## src/rtl/array_scan_reader_if.sv

```systemverilog
// Signal bundle between array_scan_reader and its environment: scan
// request, array-controller command/completion and the per-cell result stream.
// Optional build macro: SCAN_BIT_EN adds the thresholded rd_bit output.
interface array_scan_reader_if;
    logic       start;
    logic [9:0] addr_start;
    logic [9:0] addr_end;
    logic [7:0] v_read;
    logic       work_en;
    logic       op_mode;
    logic       work_mode;
    logic [9:0] addr_out;
    logic [7:0] v_wl;
    logic       work_down;
    logic [7:0] i_read;
    logic       rd_valid;
    logic       rd_ready;
    logic [9:0] rd_addr;
    logic [7:0] rd_data;
`ifdef SCAN_BIT_EN
    logic       rd_bit;
`endif
    logic       busy;
    logic       done;
    logic       err;

    // Reader side
    modport master (
        input  start, addr_start, addr_end, v_read, work_down, i_read, rd_ready,
`ifdef SCAN_BIT_EN
        output rd_bit,
`endif
        output work_en, op_mode, work_mode, addr_out, v_wl,
        output rd_valid, rd_addr, rd_data, busy, done, err
    );

    // Environment side (array controller, result consumer, host)
    modport slave (
        output start, addr_start, addr_end, v_read, work_down, i_read, rd_ready,
`ifdef SCAN_BIT_EN
        input  rd_bit,
`endif
        input  work_en, op_mode, work_mode, addr_out, v_wl,
        input  rd_valid, rd_addr, rd_data, busy, done, err
    );
endinterface

```

## src/rtl/array_scan_reader.sv

```systemverilog
// array_scan_reader: walks cell addresses addr_start..addr_end (wrapping
// modulo 1024), issues one array read per cell, waits for work_down with a
// per-cell timeout, and streams (address, current) results over a
// valid/ready channel.
// Optional build macro: SCAN_BIT_EN adds rd_bit = (captured i_read >= THRESH).
//
// state | meaning
// ------+---------------------------------------------------------------
// IDLE  | waiting for start
// ISSUE | work_en raised for the current address, timeout loaded
// WAIT  | work_en held, waiting for work_down or timeout
// PUSH  | result held on rd_* until rd_valid && rd_ready
// FIN   | done pulse visible, busy drops on leaving
module array_scan_reader #(
    parameter int TIMEOUT_CYC = 64
`ifdef SCAN_BIT_EN
    , parameter logic [7:0] THRESH = 8'd128
`endif
) (
    input logic               sys_clk,
    input logic               sys_rst_n,
    array_scan_reader_if.master bus
);

    localparam int TW = $clog2(TIMEOUT_CYC + 1);

    typedef enum logic [2:0] {
        S_IDLE,
        S_ISSUE,
        S_WAIT,
        S_PUSH,
        S_FIN
    } state_t;

    state_t        state_q;
    logic [9:0]    addr_q;
    logic [9:0]    end_q;
    logic [7:0]    v_wl_q;
    logic [TW-1:0] tmr_q;
    logic          work_en_q;
    logic          rd_valid_q;
    logic [9:0]    rd_addr_q;
    logic [7:0]    rd_data_q;
    logic          busy_q;
    logic          done_q;
    logic          err_q;
`ifdef SCAN_BIT_EN
    logic          rd_bit_q;
`endif

    // Scan sequencer: state, timeout down-counter and all registered outputs.
    // The timer is loaded with TIMEOUT_CYC-1 on entry to ISSUE so that work_en
    // is high for exactly TIMEOUT_CYC cycles when work_down never arrives.
    always_ff @(posedge sys_clk or negedge sys_rst_n) begin
        if (!sys_rst_n) begin
            state_q    <= S_IDLE;
            addr_q     <= '0;
            end_q      <= '0;
            v_wl_q     <= '0;
            tmr_q      <= '0;
            work_en_q  <= 1'b0;
            rd_valid_q <= 1'b0;
            rd_addr_q  <= '0;
            rd_data_q  <= '0;
            busy_q     <= 1'b0;
            done_q     <= 1'b0;
            err_q      <= 1'b0;
`ifdef SCAN_BIT_EN
            rd_bit_q   <= 1'b0;
`endif
        end else begin
            done_q <= 1'b0;
            case (state_q)
                S_IDLE: begin
                    if (bus.start) begin
                        addr_q    <= bus.addr_start;
                        end_q     <= bus.addr_end;
                        v_wl_q    <= bus.v_read;
                        err_q     <= 1'b0;
                        busy_q    <= 1'b1;
                        work_en_q <= 1'b1;
                        tmr_q     <= TW'(TIMEOUT_CYC - 1);
                        state_q   <= S_ISSUE;
                    end
                end
                S_ISSUE: begin
                    if (tmr_q != '0) begin
                        tmr_q <= tmr_q - 1'b1;
                    end
                    state_q <= S_WAIT;
                end
                S_WAIT: begin
                    if (bus.work_down) begin
                        rd_data_q  <= bus.i_read;
                        rd_addr_q  <= addr_q;
`ifdef SCAN_BIT_EN
                        rd_bit_q   <= (bus.i_read >= THRESH);
`endif
                        work_en_q  <= 1'b0;
                        rd_valid_q <= 1'b1;
                        state_q    <= S_PUSH;
                    end else if (tmr_q == '0) begin
                        rd_data_q  <= 8'hFF;
                        rd_addr_q  <= addr_q;
`ifdef SCAN_BIT_EN
                        rd_bit_q   <= 1'b0;
`endif
                        err_q      <= 1'b1;
                        work_en_q  <= 1'b0;
                        rd_valid_q <= 1'b1;
                        state_q    <= S_PUSH;
                    end else begin
                        tmr_q <= tmr_q - 1'b1;
                    end
                end
                S_PUSH: begin
                    if (bus.rd_ready) begin
                        rd_valid_q <= 1'b0;
                        if (addr_q == end_q) begin
                            done_q  <= 1'b1;
                            state_q <= S_FIN;
                        end else begin
                            addr_q    <= addr_q + 1'b1;
                            work_en_q <= 1'b1;
                            tmr_q     <= TW'(TIMEOUT_CYC - 1);
                            state_q   <= S_ISSUE;
                        end
                    end
                end
                S_FIN: begin
                    busy_q  <= 1'b0;
                    state_q <= S_IDLE;
                end
                default: state_q <= S_IDLE;
            endcase
        end
    end

    assign bus.work_en   = work_en_q;
    assign bus.op_mode   = 1'b0;
    assign bus.work_mode = 1'b1;
    assign bus.addr_out  = addr_q;
    assign bus.v_wl      = v_wl_q;
    assign bus.rd_valid  = rd_valid_q;
    assign bus.rd_addr   = rd_addr_q;
    assign bus.rd_data   = rd_data_q;
    assign bus.busy      = busy_q;
    assign bus.done      = done_q;
    assign bus.err       = err_q;
`ifdef SCAN_BIT_EN
    assign bus.rd_bit    = rd_bit_q;
`endif

endmodule

```

## src/flat_wrapper.sv

```systemverilog
// flat-port wrapper written by rule: the top's interface ports become plain ports
module array_scan_reader_flat 
#(
    parameter int TIMEOUT_CYC = 64

)
  (sys_clk, sys_rst_n, bus_start, bus_addr_start, bus_addr_end, bus_v_read, bus_work_down, bus_i_read, bus_rd_ready, bus_work_en, bus_op_mode, bus_work_mode, bus_addr_out, bus_v_wl, bus_rd_valid, bus_rd_addr, bus_rd_data, bus_busy, bus_done, bus_err);
  array_scan_reader_if bus_i ();
  input logic sys_clk;
  input logic sys_rst_n;
  input wire logic [$bits(bus_i.start)-1:0] bus_start;
  input wire logic [$bits(bus_i.addr_start)-1:0] bus_addr_start;
  input wire logic [$bits(bus_i.addr_end)-1:0] bus_addr_end;
  input wire logic [$bits(bus_i.v_read)-1:0] bus_v_read;
  input wire logic [$bits(bus_i.work_down)-1:0] bus_work_down;
  input wire logic [$bits(bus_i.i_read)-1:0] bus_i_read;
  input wire logic [$bits(bus_i.rd_ready)-1:0] bus_rd_ready;
  output wire logic [$bits(bus_i.work_en)-1:0] bus_work_en;
  output wire logic [$bits(bus_i.op_mode)-1:0] bus_op_mode;
  output wire logic [$bits(bus_i.work_mode)-1:0] bus_work_mode;
  output wire logic [$bits(bus_i.addr_out)-1:0] bus_addr_out;
  output wire logic [$bits(bus_i.v_wl)-1:0] bus_v_wl;
  output wire logic [$bits(bus_i.rd_valid)-1:0] bus_rd_valid;
  output wire logic [$bits(bus_i.rd_addr)-1:0] bus_rd_addr;
  output wire logic [$bits(bus_i.rd_data)-1:0] bus_rd_data;
  output wire logic [$bits(bus_i.busy)-1:0] bus_busy;
  output wire logic [$bits(bus_i.done)-1:0] bus_done;
  output wire logic [$bits(bus_i.err)-1:0] bus_err;
  assign bus_i.start = bus_start;
  assign bus_i.addr_start = bus_addr_start;
  assign bus_i.addr_end = bus_addr_end;
  assign bus_i.v_read = bus_v_read;
  assign bus_i.work_down = bus_work_down;
  assign bus_i.i_read = bus_i_read;
  assign bus_i.rd_ready = bus_rd_ready;
  assign bus_work_en = bus_i.work_en;
  assign bus_op_mode = bus_i.op_mode;
  assign bus_work_mode = bus_i.work_mode;
  assign bus_addr_out = bus_i.addr_out;
  assign bus_v_wl = bus_i.v_wl;
  assign bus_rd_valid = bus_i.rd_valid;
  assign bus_rd_addr = bus_i.rd_addr;
  assign bus_rd_data = bus_i.rd_data;
  assign bus_busy = bus_i.busy;
  assign bus_done = bus_i.done;
  assign bus_err = bus_i.err;
  array_scan_reader #(.TIMEOUT_CYC(TIMEOUT_CYC)) u_core (.sys_clk(sys_clk), .sys_rst_n(sys_rst_n), .bus(bus_i));
endmodule
```

## config.mk

```make
export PLATFORM = ihp-sg13g2
export DESIGN_NAME = array_scan_reader_flat
export DESIGN_NICKNAME = d
export VERILOG_FILES = /design/src/rtl/array_scan_reader_if.sv /design/src/rtl/array_scan_reader.sv /design/src/flat_wrapper.sv
export SDC_FILE = /design/constraint.sdc
export NUM_CORES = 1
export LEC_CHECK = 0
export ABC_AREA = 1
export BUFFER_PORTS_ARGS = -buffer_cell sg13g2_buf_2
export CORE_MARGIN = 18
export CORE_UTILIZATION = 57
export DETAILED_ROUTE_END_ITERATION = 7
export PLACE_DENSITY = 0.87
export SLEW_MARGIN = 20
export SYNTH_ARGS = -nofsm -noshare
export SYNTH_HDL_FRONTEND = slang
export SYNTH_SLANG_ARGS = --single-unit
```

## constraint.sdc

```tcl
create_clock -name sys_clk -period 1.7 [get_ports sys_clk]
set_input_delay 0.17 -clock sys_clk [delete_from_list [all_inputs] [get_ports sys_clk]]
set_output_delay 0.17 -clock sys_clk [all_outputs]
set_load 0.05 [all_outputs]
```

## ihp-sg13g2_excerpts/config.mk

```make
# Excerpt of ihp-sg13g2/config.mk
# A value set with ?= is a default, which the design's own settings replace.
export DONT_USE_CELLS += \
sg13g2_lgcp_1 \
sg13g2_sighold \
sg13g2_slgcp_1 \
sg13g2_dfrbp_2
export CORE_MARGIN ?= 17.5
export PLACE_DENSITY ?= 0.65
export MIN_ROUTING_LAYER    ?= Metal2
export MAX_ROUTING_LAYER    ?= Metal5
```

## ihp-sg13g2_excerpts/tech.lef

```lef
# Excerpt of ihp-sg13g2/lef/sg13g2_tech.lef
LAYER Metal2
  TYPE ROUTING ;
  DIRECTION VERTICAL ;
  PITCH 0.48 ;
  WIDTH 0.20 ;
END Metal2
LAYER Metal3
  TYPE ROUTING ;
  DIRECTION HORIZONTAL ;
  PITCH 0.42 ;
  WIDTH 0.20 ;
END Metal3
LAYER Metal4
  TYPE ROUTING ;
  DIRECTION VERTICAL ;
  PITCH 0.48 ;
  WIDTH 0.20 ;
END Metal4
LAYER Metal5
  TYPE ROUTING ;
  DIRECTION HORIZONTAL ;
  PITCH 0.42 ;
  WIDTH 0.20 ;
END Metal5
# Excerpt of ihp-sg13g2/lef/sg13g2_stdcell.lef
SITE CoreSite
  CLASS CORE ;
  SIZE 0.48 BY 3.78 ;
END CoreSite
```

## ihp-sg13g2_excerpts/setRC.tcl

```tcl
# Excerpt of ihp-sg13g2/setRC.tcl
# Resistance in kohm and capacitance in pF, per um of wire. Final timing uses extracted values instead.
set_layer_rc -layer Metal2 -resistance 2.53519E-03 -capacitance 1.69121E-04
set_layer_rc -layer Metal3 -resistance 1.54329E-03 -capacitance 1.82832E-04
set_layer_rc -layer Metal4 -resistance 6.31424E-04 -capacitance 1.66454E-04
set_layer_rc -layer Metal5 -resistance 6.84051E-04 -capacitance 8.57431E-05
set_wire_rc -signal -resistance 2.07259E-03 -capacitance 1.73072E-04
set_wire_rc -clock -resistance 2.48603E-03 -capacitance 1.44812E-04
```

## ihp-sg13g2_excerpts/cells.lib

```liberty
/* Parts of the Liberty data used for synthesis and timing (excerpt, values as in the source).
   Cells: for some kinds of gate, the type with the most instances after synthesis (run 1). Some
   cells of the worst setup path after synthesis (run 1) are included. Delay tables are given for
   some arcs of that path, cut to the rows and columns near its slews and loads. Of an arc's
   conditions, only those that set its delay on the path are kept. Further tables are examples, with
   their first few index points only. Other cells, attributes and tables are omitted. */
/* ihp-sg13g2/lib/sg13g2_stdcell_typ_1p20V_25C.lib */
library (sg13g2_stdcell_typ_1p20V_25C) {
  delay_model : table_lookup;
  capacitive_load_unit (1,pf);
  leakage_power_unit : "1pW";
  time_unit : "1ns";
  voltage_unit : "1V";
  nom_temperature : 25;
  nom_voltage : 1.2;
  operating_conditions (sg13g2_stdcell_typ_1p20V_25C) {
    process : 1;
    temperature : 25;
    voltage : 1.2;
  }
  power_lut_template (POWER_7x7ds1) {
    variable_1 : input_transition_time;
    variable_2 : total_output_net_capacitance;
  }
  lu_table_template (TIMING_DELAY_7x7ds1) {
    variable_1 : input_net_transition;
    variable_2 : total_output_net_capacitance;
  }
  power_lut_template (passive_POWER_7x1ds1) {
    variable_1 : input_transition_time;
  }
  cell (sg13g2_dfrbpq_1) {
    area : 48.9888;
    cell_leakage_power : 510.516;
    pin (Q) {
      direction : "output";
      function : "IQ";
      max_capacitance : 0.3;
      timing () {
        related_pin : "CLK";
        timing_sense : non_unate;
        timing_type : rising_edge;
        cell_rise (TIMING_DELAY_7x7ds1) {
          index_1 ("0.0186, 0.0966, 0.174");
          index_2 ("0.039, 0.0648, 0.108");
          values ( \
            "0.264872, 0.336742, 0.456284", \
            "0.303134, 0.374646, 0.494267", \
            "0.328671, 0.400172, 0.519756" \
          );
        }
      }
    }
    pin (CLK) {
      direction : "input";
      capacitance : 0.00276968;
      rise_capacitance : 0.00296935;
      fall_capacitance : 0.00253673;
      internal_power () {
        rise_power (passive_POWER_7x1ds1) {
          index_1 ("0.0186, 0.0966, 0.174");
          values ( \
            "0.0110468, 0.0106605, 0.0106869" \
          );
        }
      }
    }
    pin (D) {
      direction : "input";
      capacitance : 0.00141962;
      rise_capacitance : 0.00140953;
      fall_capacitance : 0.00142972;
    }
    pin (RESET_B) {
      direction : "input";
      capacitance : 0.00508666;
      rise_capacitance : 0.00509659;
      fall_capacitance : 0.00507838;
    }
    ff (IQ,IQN) {
      clear : "RESET_B'";
      clocked_on : "CLK";
      next_state : "D";
    }
  }
  cell (sg13g2_inv_1) {
    area : 5.4432;
    cell_leakage_power : 63.0032;
    pin (Y) {
      direction : "output";
      function : "!(A)";
      max_capacitance : 0.3;
      internal_power () {
        related_pin : "A";
        rise_power (POWER_7x7ds1) {
          index_1 ("0.0186, 0.0966");
          index_2 ("0.001, 0.0234");
          values ( \
            "0.00151837, 0.00195253", \
            "0.00151792, 0.00171085" \
          );
        }
      }
    }
    pin (A) {
      direction : "input";
      capacitance : 0.00286745;
      rise_capacitance : 0.0029192;
      fall_capacitance : 0.00281571;
    }
  }
  cell (sg13g2_nand2_1) {
    area : 7.2576;
    cell_leakage_power : 81.2456;
    pin (Y) {
      direction : "output";
      function : "!(A*B)";
      max_capacitance : 0.3;
      timing () {
        related_pin : "A";
        timing_sense : negative_unate;
        timing_type : combinational;
        cell_fall (TIMING_DELAY_7x7ds1) {
          index_1 ("0.0186, 0.0966");
          index_2 ("0.001, 0.0234");
          values ( \
            "0.0301493, 0.124142", \
            "0.0529312, 0.165599" \
          );
        }
      }
      timing () {
        related_pin : "B";
        timing_sense : negative_unate;
        timing_type : combinational;
        cell_rise (TIMING_DELAY_7x7ds1) {
          index_1 ("0.0186, 0.0966, 0.174");
          index_2 ("0.001, 0.0234");
          values ( \
            "0.0264791, 0.090237", \
            "0.0522366, 0.133473", \
            "0.0659379, 0.1681" \
          );
        }
        cell_fall (TIMING_DELAY_7x7ds1) {
          index_1 ("0.174, 0.3294, 0.6408");
          index_2 ("0.001, 0.0234");
          values ( \
            "0.0739712, 0.196359", \
            "0.0923331, 0.247586", \
            "0.116725, 0.327295" \
          );
        }
      }
    }
    pin (A) {
      direction : "input";
      capacitance : 0.00288593;
      rise_capacitance : 0.00292764;
      fall_capacitance : 0.00284422;
    }
    pin (B) {
      direction : "input";
      capacitance : 0.00297812;
      rise_capacitance : 0.00309603;
      fall_capacitance : 0.0028602;
    }
  }
  cell (sg13g2_nor2_1) {
    area : 7.2576;
    cell_leakage_power : 82.9235;
    pin (Y) {
      direction : "output";
      function : "!(A+B)";
      max_capacitance : 0.3;
    }
    pin (A) {
      direction : "input";
      capacitance : 0.00304068;
      rise_capacitance : 0.00301218;
      fall_capacitance : 0.00306918;
    }
    pin (B) {
      direction : "input";
      capacitance : 0.00291906;
      rise_capacitance : 0.00299277;
      fall_capacitance : 0.00284534;
    }
  }
  cell (sg13g2_nor2_2) {
    area : 10.8864;
    pin (Y) {
      direction : "output";
      function : "!(A+B)";
      max_capacitance : 0.3;
      timing () {
        related_pin : "B";
        timing_sense : negative_unate;
        timing_type : combinational;
        cell_rise (TIMING_DELAY_7x7ds1) {
          index_1 ("0.174, 0.3294");
          index_2 ("0.001, 0.0234, 0.039");
          values ( \
            "0.062146, 0.161613, 0.212425", \
            "0.0767924, 0.204997, 0.266687" \
          );
        }
      }
    }
    pin (A) {
      direction : "input";
      capacitance : 0.00580332;
      rise_capacitance : 0.0057576;
      fall_capacitance : 0.00584904;
    }
    pin (B) {
      direction : "input";
      capacitance : 0.00560432;
      rise_capacitance : 0.00575112;
      fall_capacitance : 0.00545751;
    }
  }
  cell (sg13g2_nor3_2) {
    area : 16.3296;
    pin (Y) {
      direction : "output";
      function : "!(A+B+C)";
      max_capacitance : 0.6;
      timing () {
        related_pin : "C";
        timing_sense : negative_unate;
        timing_type : combinational;
        cell_rise (TIMING_DELAY_7x7ds1) {
          index_1 ("0.0966, 0.174");
          index_2 ("0.001, 0.0468");
          values ( \
            "0.0695274, 0.282839", \
            "0.0837911, 0.313448" \
          );
        }
      }
    }
    pin (A) {
      direction : "input";
      capacitance : 0.00575969;
      rise_capacitance : 0.00569391;
      fall_capacitance : 0.00582547;
    }
    pin (B) {
      direction : "input";
      capacitance : 0.0057518;
      rise_capacitance : 0.00575015;
      fall_capacitance : 0.00575344;
    }
    pin (C) {
      direction : "input";
      capacitance : 0.00557185;
      rise_capacitance : 0.00574315;
      fall_capacitance : 0.00540054;
    }
  }
  cell (sg13g2_xnor2_1) {
    area : 14.5152;
    pin (Y) {
      direction : "output";
      function : "!(A^B)";
      max_capacitance : 0.3;
      timing () {
        related_pin : "B";
        timing_sense : positive_unate;
        timing_type : combinational;
        when : "A";
        cell_rise (TIMING_DELAY_7x7ds1) {
          index_1 ("0.0186, 0.0966");
          index_2 ("0.001, 0.0234");
          values ( \
            "0.0680719, 0.134896", \
            "0.100331, 0.168662" \
          );
        }
      }
    }
    pin (A) {
      direction : "input";
      capacitance : 0.00562179;
      rise_capacitance : 0.00565498;
      fall_capacitance : 0.0055886;
    }
    pin (B) {
      direction : "input";
      capacitance : 0.00508831;
      rise_capacitance : 0.00510961;
      fall_capacitance : 0.00506701;
    }
  }
}
```

* Word level (Yosys, flattened, before mapping) *
Cells that the tools add are included.

storage, ports and cells
  flip-flop bits (word level) = 61
  input bits = 41
  output and inout bits = 43
  word-level logic and storage cells = 84

operators by class
  add/sub/neg operators = 2
  equal/unequal tests = 13
  multiplexer cells = 38
  reductions and logical operators = 19

operators with widths
  operator                                               count
  2-to-1 mux 10 bit                                      5
  2-to-1 mux 7 bit                                       6
  one-hot mux 7 bit (4 select lines)                     1
  one-hot mux 10 bit (2 select lines)                    1
  2-to-1 mux 8 bit                                       2
  2-to-1 mux 3 bit                                       5
  2-to-1 mux 1 bit                                       13
  one-hot mux 3 bit (4 select lines)                     1
  adder 10 x 1 -> 10 bit, second input constant          1
  equality test 10 bit                                   1
  inequality test 2 bit, second input constant           5
  nonzero test 2 bit                                     5
  AND reduction 4 bit                                    2
  zero test 7 bit                                        1
  AND reduction 7 bit                                    1
  nonzero test 7 bit                                     1
  subtractor 7 x 1 -> 7 bit, second input constant       1
  equality test 3 x 2 -> 1 bit, second input constant    2
  one-hot mux 1 bit (2 select lines)                     3
  AND reduction 2 bit                                    3
  AND reduction 3 bit                                    2
  AND reduction 5 bit                                    1
  inequality test 2 x 1 -> 1 bit, second input constant  2
  nonzero test 4 bit                                     1
  other kinds (6)                                        6

* Depth between registers and ports, before layout *
Gate-level depths: netlist (run 1).

  depth after elaboration = 4
  mapped depth = 10
  gate-level depth less buffers = 9

* Worst setup path before layout (run 1) *
Ideal clock, no wire load.

  kind = reg-to-reg
  start = register u_core.addr_q[0] (netlist: u_core.bus.addr_out[0])
  end = register u_core.addr_q[8] (netlist: u_core.bus.addr_out[8])
  setup time = 120 ps
  data arrival time = 1172 ps
  required time = 1580 ps
  setup slack = 408 ps
  stages on the path, launching flop included = 9
  buffers on the path = 0
  clock period less this slack = 1292 ps
  cells stage by stage = dfrbpq_1 -> nand2_1 -> nor3_2 -> nand4_1 -> nor2_2 -> xnor2_1 -> nand2_1 -> nand2_1 -> nand2_1

between the ends
  word-level cells in the longest chain between the ends = 4
  elaborated cells on any way between the ends = 7
  classes of those cells = add/sub: 1; eq/ne: 2; mux: 3; reduce/logical: 1

RTL lines
  what                                 line                      RTL
  from (decl)                          array_scan_reader.sv:36   logic [9:0] addr_q;
  from (signal assigned)               array_scan_reader.sv:76   addr_q <= bus.addr_start;
  from (signal assigned)               array_scan_reader.sv:123  addr_q <= addr_q + 1'b1;
  adder 10 x 1 -> 10 bit               array_scan_reader.sv:123
  2-to-1 mux 10 bit                    array_scan_reader.sv:119  if (addr_q == end_q) begin
  2-to-1 mux 10 bit                    array_scan_reader.sv:117  if (bus.rd_ready) begin
  one-hot mux 10 bit (2 select lines)  array_scan_reader.sv:73   case (state_q)

Parallel ways exist; a longest one is shown, timed or not. The select of a mux whose other input is x is not followed.
A chain may end at the register's enable or synchronous reset.

* Worst setup path after layout (run 1) *
  start = register u_core.state_q[2]
  end = register u_core.rd_addr_q[0] (netlist: u_core.bus.rd_addr[0])

between the ends
  word-level cells in the longest chain between the ends = 2

RTL lines
  what                           line                      RTL
  from (decl)                    array_scan_reader.sv:35   state_t state_q;
  from (signal assigned)         array_scan_reader.sv:56   state_q <= S_IDLE;
  from (signal assigned)         array_scan_reader.sv:83   state_q <= S_ISSUE;
  from (signal assigned)         array_scan_reader.sv:90   state_q <= S_WAIT;
  equality test 3 x 2 -> 1 bit   array_scan_reader.sv:73
  AND reduction 2 bit (no line)  n/a
  to (signal assigned)           array_scan_reader.sv:95   rd_addr_q <= addr_q;
  to (signal assigned)           array_scan_reader.sv:104  rd_addr_q <= addr_q;
  to (decl)                      array_scan_reader.sv:42   logic [9:0] rd_addr_q;

No other way between the ends.

* Cells and area after synthesis (run 1), for the excerpt's cell types *
cells by type
  cell type                      count  area (um^2)
  dfrbpq_1                       61     2988.3
  inv_1                          50     272.2
  nand2_1                        37     268.5
  nor2_1                         33     239.5
  xnor2_1                        12     174.2
  nor2_2                         4      43.5
  nor3_2                         2      32.7
  types not in the excerpt (20)  119    1309.7
  total                          318    5328.6

* Slew, load and delay along the worst setup path after synthesis (run 1) *
Ideal clock, no wire load.

launch
  kind = reg-to-reg
  clock arrival at the launching flip-flop = 0.0000 ns

arcs
  cell type  pins      edge in and out  input slew (ns)  fanout  load capacitance (pF)  cell delay (ns)
  dfrbpq_1   CLK -> Q  rise -> rise     0.0000           5       0.0651                 0.3286
  nand2_1    B -> Y    rise -> fall     0.2704           4       0.0140                 0.1682
  nor3_2     C -> Y    fall -> rise     0.1296           4       0.0117                 0.1269
  nand4_1    A -> Y    rise -> fall     0.1229           3       0.0134                 0.1957
  nor2_2     B -> Y    fall -> rise     0.2067           3       0.0110                 0.1124
  xnor2_1    B -> Y    rise -> rise     0.0940           1       0.0029                 0.1051
  nand2_1    A -> Y    rise -> fall     0.0866           1       0.0029                 0.0592
  nand2_1    B -> Y    fall -> rise     0.0438           1       0.0029                 0.0408
  nand2_1    A -> Y    rise -> fall     0.0304           1       0.0014                 0.0355

end of the path
  data arrival time = 1.1723 ns
  required time = 1.5801 ns
  setup slack = 0.4078 ns

==> results of run 1 <==
## timing repair
action,in CTS,in global routing
gates resized for setup,0,0
hold buffers,0,1
hold endpoints to repair,0,1
## cell type report
class	instances	area [sq um]	area share, %
flip-flops and latches	61	2990	45.5
inverters	52	287	4.37
clock buffers	17	392	5.97
tie cells	2	14.5	0.221
repair buffers	109	947	14.4
multi-input cells	193	1920	29.2
clock inverters	3	16.3	0.249
## power breakdown
part	total, mW	internal (mW)	switching, mW
sequential	3.11	2.81	0.303
combinational	2.48	0.849	1.63
clock	1.11	0.712	0.396
total	6.70	4.37	2.33
## through the flow
step	util, %	instance area (sq um)	setup slack, ns
after floorplan	-	5330	0.408
after global placement	67.7	6140	0.399
after detailed placement	67.7	6140	0.290
after CTS	72.2	6550	0.286
after global routing	72.4	6560	0.119
final	72.4	6560	0.231
## path summary, 6_finish.rpt
kind | end | slack [ns] | cells after the start
max | u_core.bus.rd_addr[0] | 0.23 | 9
min | u_core.state_q[0] | 0.01 | 2
max reg2reg | u_core.bus.rd_addr[0] | 0.23 | 9
min reg2reg | u_core.bus.rd_data[2] | 0.29 | 2
max in group asynchronous | u_core.bus.rd_addr[0] | 1.10 | 3
min in group asynchronous | u_core.end_q[1] | 0.08 | 1
## layer usage
layer / part of all wire (%) / global-route usage (%) / vias to the layer above / wire length, um
Metal1: - / - / 1301 / -
Metal2: 52 / 23.9 / 1121 / 5680
Metal3: 42 / 13.0 / 100 / 4610
Metal4: 5.4 / 0.270 / 2 / 588
Metal5: 0.083 / 0 / - / 9
## registers in the layout, summed over array words and instances (netlist names)
name                 cells
u_core.bus.addr_out     10
u_core.bus.rd_addr      10
u_core.end_q            10
u_core.bus.rd_data       8
u_core.bus.v_wl          8
u_core.tmr_q             7
u_core.state_q           3
u_core.bus.busy          1
u_core.bus.done          1
u_core.bus.err           1
u_core.bus.rd_valid      1
u_core.bus.work_en       1
## cell usage in the layout (no fill, tap or decap), types with 3 or more instances in the layout
cell | synthesis | layout
nand2_1 | 37 | 37
inv_1 | 50 | 53
nor2b_1 | 6 | 6
a22oi_1 | 9 | 9
nor2_2 | 4 | 4
nor2_1 | 33 | 33
nor3_1 | 4 | 4
mux2_1 | 19 | 19
o21ai_1 | 18 | 18
buf_8 | 2 | 16
buf_2 | 4 | 81
nand3_1 | 15 | 15
buf_1 | 3 | 27
a21oi_1 | 24 | 24
nand2b_1 | 3 | 3
dfrbpq_1 | 61 | 61
xnor2_1 | 12 | 12
## cells by family after synthesis
family,after synthesis,share of synthesized area (%)
AOI/OAI and AO/OA,52,9.22
xor gates and xnor gates,14,3.81
DFF,61,56.1
and+or+nand+nor,108,16.5
other,2,0.272
buffers and inverters,62,7.63
muxes,19,6.47
## worst max-delay path: stages (launching register included)
cell	delay, ns
dfrbpq_1	0.22
nor2_1	0.14
nand2_1	0.14
inv_1	0.09
nand3_1	0.13
nand2b_1	0.14
buf_1	0.18
buf_1	0.19
nor2_1	0.06
a21oi_1	0.06
==> flow_summary.yaml, run 1 <==
run_status:
  status: "complete, but fails checks"
  violations: "fanout limit"
logic_synthesis:
  ys_top_cells_by_count: "dfrbpq_1 (61), inv_1 (50), nand2_1 (37)"
  yosysTopAreaCell: "dfrbpq_1"
  synth_cell_types: 27
  synth_seq_area_share_pct: 56.1
  synth_nets: 359
  yosysWarnings: 1
  synth_top_area_share_pct: 56.1
  ys_ff_latch: 61
  postSynthCellCount: 318
  yosys-top-cells-area: "dfrbpq_1 (56%), mux2_1 (6.5%), inv_1 (5.1%), nand2_1 (5.0%), nor2_1 (4.5%)"
  avgSynthCellArea_sq_um: 16.8
  synth_most_common_cell: "dfrbpq_1"
  synth_area_sq_um: 5330
  ys.flop_type: "dfrbpq_1"
global_routing:
  grt_first_pass_wirelength_um: 17100
  grt_usage_pct: 8.92
  grt_max_degree: 17
  grt_pass1_vias: 2559
  antenna_found_initial: 0
  grt_overflow: 0
drt:
  first_iter_violations: 187
  drcViolationCount: 0
  ant_nets: 0
  viasPerCell: 5.78
  vias: 2524
  wl_um: 10900
  routedWlPerCell_um: 24.9
  drtPass1Iterations: 4
timing:
  max_freq_mhz: 681
  fin_crit_sh_pct: 86.4
  skew_ns: 0.00288
  hold_viol_final: 0
  finalSetupViolCount: 0
  relSlewSlack_pct: 86.3
  fanout_violations: 1
  maxSlewViolCount: 0
  rsz0062_at_grt: "no"
  fin_setup_tns_ns: 0
  worst-slew-pin-transition_ns: 0.342
  timing.hold.ws_ns: 0.0142
  finalCriticalPeriod_ns: 1.47
cts:
  cts_setup_buffers: 0
  cts_root_buf: "buf_4"
  ctsHtreeMaxLevel: 4
  cts_made_buffers: 17
  clk_latency_ns: 0.33
  clock-sinks: 61
  cts_tree: "done"
  clk_path_buf_depth: 2
  clkSlewWorstSetupHoldPaths_ns: 0.03
worst_setup_path:
  start_kind: "register"
  required_ns: 1.90
  worstPathArrival_ns: 1.67
  endpoint_kind: "register"
  worstSetupStartpoint: "u_core.state_q[2]"
  crit_fanout: 8
  criticalPathCategory: "register to register"
  reg2reg_from: "u_core.state_q[2]"
pwr:
  power_mw: 6.70
  p_leak_nw: 204
  peakVddDrop_v: 0.0103
  power.density_nw_per_um2: 1020
floorplanning:
  io_pins: 84
  die_h_um: 133
  dieArea_sq_um: 17600
  die_w_um: 133
  initial_core_util_pct: 58.7
  core_area_sq_um: 9070
  tap_cells: 0
  rows: 25
place:
  io_buffers: 81
  place_congestion: 0.523
  dp.cells: 416
  dp_hpwl_um: 8550
layout:
  fin_cells: 437
  n_fill_cell: 405
  syn_to_final_growth_pct: 23.2
  antennaDiodeCount: 0
  drive_gt1_share_pct: 24.7
  nets: 477
flow_run:
  maxCapViolations: 0
min_path:
  worstHoldStart: "bus_rd_ready"
  min_path_type: "input port to register"
Power figures use the tool's default switching activity.
==> inputs of run 2 (changes only) <==
Settings changed: CORE_ASPECT_RATIO set to 1.2, RECOVER_POWER set to 25.
==> run 2 against run 1 <==
  * Wire length is 6.0% lower
  * Clock power barely moved
  * Combinational power is essentially flat
  * Highest routed layer is now Metal4
  * Fmax grew 3.9%
  * Register-to-register slack gained 0.06 ns
  * Die area rose by 0.17%
  * Critical path depth rose by 1
  * Clock-buffer cell count unchanged
  * First-iteration DRC count decreased by 18%
  * Sequential share of layout area decreased by 0.56 points
  * The run still ends with fanout limit unresolved
  * Final area up 1.2%
==> flow_summary.yaml, run 2 (same netlist as run 1, synthesis figures left out) <==
global_routing:
  antenna_found_initial: 0
  grt_max_degree: 17
  grt_pass1_vias: 2497
  grt_overflow: 0
  grt_first_pass_wirelength_um: 16200
  grt_usage_pct: 8.40
pwr:
  power_mw: 6.68
  power.density_nw_per_um2: 1000
  peakVddDrop_v: 0.0120
  p_leak_nw: 196
layout:
  fin_cells: 442
  nets: 482
  post-route-util_pct: 74.1
  multi_input_area_sq_um: 1920
  fin_area_sq_um: 6650
  seq_area_sq_um: 2990
  n_fill_cell: 383
  drive_gt1_share_pct: 24.4
  syn_to_final_growth_pct: 24.7
  antennaDiodeCount: 0
  final_common_cell: "buf_2"
  final_cell_mix: "buf_2 (81), dfrbpq_1 (61), inv_1 (53)"
worst_setup_path:
  required_ns: 1.89
  crit_fanout: 8
  worstPathArrival_ns: 1.61
  endpoint_kind: "register"
  start_kind: "register"
  criticalPathCategory: "register to register"
flow_run:
  maxCapViolations: 0
place:
  dp.cells: 416
  detailed_place.area_sq_um: 6140
  place_congestion: 0.546
  dp_hpwl_um: 8110
  preCtsSetupSlack_ns: 0.339
  io_buffers: 81
cts:
  cts_root_buf: "buf_4"
  cts_made_buffers: 17
  cts_tree: "done"
  clkSlewWorstSetupHoldPaths_ns: 0.03
  clk_path_buf_depth: 2
  cts_setup_buffers: 0
  ctsHtreeMaxLevel: 4
  clk_latency_ns: 0.33
  clock-sinks: 61
run_status:
  status: "complete, but fails checks"
  violations: "fanout limit"
floorplanning:
  die_h_um: 142
  tap_cells: 0
  initial_core_util_pct: 59.4
  die_w_um: 124
  core_area_sq_um: 8960
  dieArea_sq_um: 17600
  io_pins: 84
  rows: 27
drt:
  drtPass1Iterations: 4
  wl_um: 10200
  vias: 2437
  metal4_length_um: 254
  dr_wl_metal3_um: 4210
  first_iter_violations: 153
  routedWlPerCell_um: 23.2
  ant_nets: 0
  routedLengthmetal2_um: 5770
  viasPerCell: 5.51
  drcViolationCount: 0
timing:
  fin_crit_sh_pct: 83.2
  max_freq_mhz: 707
  hold_viol_final: 0
  setup_slack_ns: 0.286
  fin_setup_tns_ns: 0
  finalCriticalPeriod_ns: 1.41
  fanout_violations: 1
  finalSetupViolCount: 0
  maxSlewViolCount: 0
  timing.hold.ws_ns: 0.0261
  rsz0062_at_grt: "no"
  worst-slew-pin-transition_ns: 0.403
  relSlewSlack_pct: 83.9
  skew_ns: 0.00370
min_path:
  min_path_type: "input port to register"
[run 2: cell types whose count changed in the layout (fill, tap and decap cells not counted)]
cell,change
dlygate4sd3_1,+5
[run 2: critical path: stages, from the launching register on]
cell and delay, ns:
dfrbpq_1 0.23, xnor2_1 0.13, nand2_1 0.07, nor3_1 0.15, nand3_1 0.19, nand2_1 0.08, inv_1 0.05, nand2_2 0.06
buf_1 0.17, nand2_1 0.10, o21ai_1 0.05
[run 2: cell type report]
class                   count  area share (%)
clock buffers              17            5.90
inverters                  52            4.31
flip-flops and latches     61            45.0
clock inverters             3           0.246
multi-input cells         193            28.9
tie cells                   2           0.218
repair buffers            114            15.5
[run 2: per-layer routing]
metal / track usage (%) / vias to the layer above / part of all wire [%]
Metal4: 0 / 0 / 2.5
Metal1: - / 1311 / -
Metal2: 23.3 / 1089 / 56
Metal3: 11.9 / 37 / 41
Metal5: 0 / - / 0
[run 2: path summary, 6_finish.rpt]
kind                                        start                     to  slack [ns]  depth (start not counted)
max                        u_core.bus.addr_out[0]        u_core.tmr_q[4]        0.29                         10
min                                 bus_i_read[1]  u_core.bus.rd_data[1]        0.03                          3
max reg2reg                u_core.bus.addr_out[0]        u_core.tmr_q[4]        0.29                         10
min reg2reg                 u_core.bus.rd_data[6]  u_core.bus.rd_data[6]        0.29                          2
max in group asynchronous               sys_rst_n  u_core.bus.rd_data[5]        1.00                          3
min in group asynchronous               sys_rst_n     u_core.bus.v_wl[7]        0.16                          1
[run 2: power by group]
group          total, mW  switching, mW  internal, mW
logic               2.45           1.59         0.855
registers           3.11          0.304          2.81
clock network       1.11          0.400         0.712
[run 2: what timing repair did]
item / 4_1_cts / 5_1_grt
gates resized for setup: 0 / 0
endpoints found under the hold margin: 2 / 4
hold buffers: 2 / 4
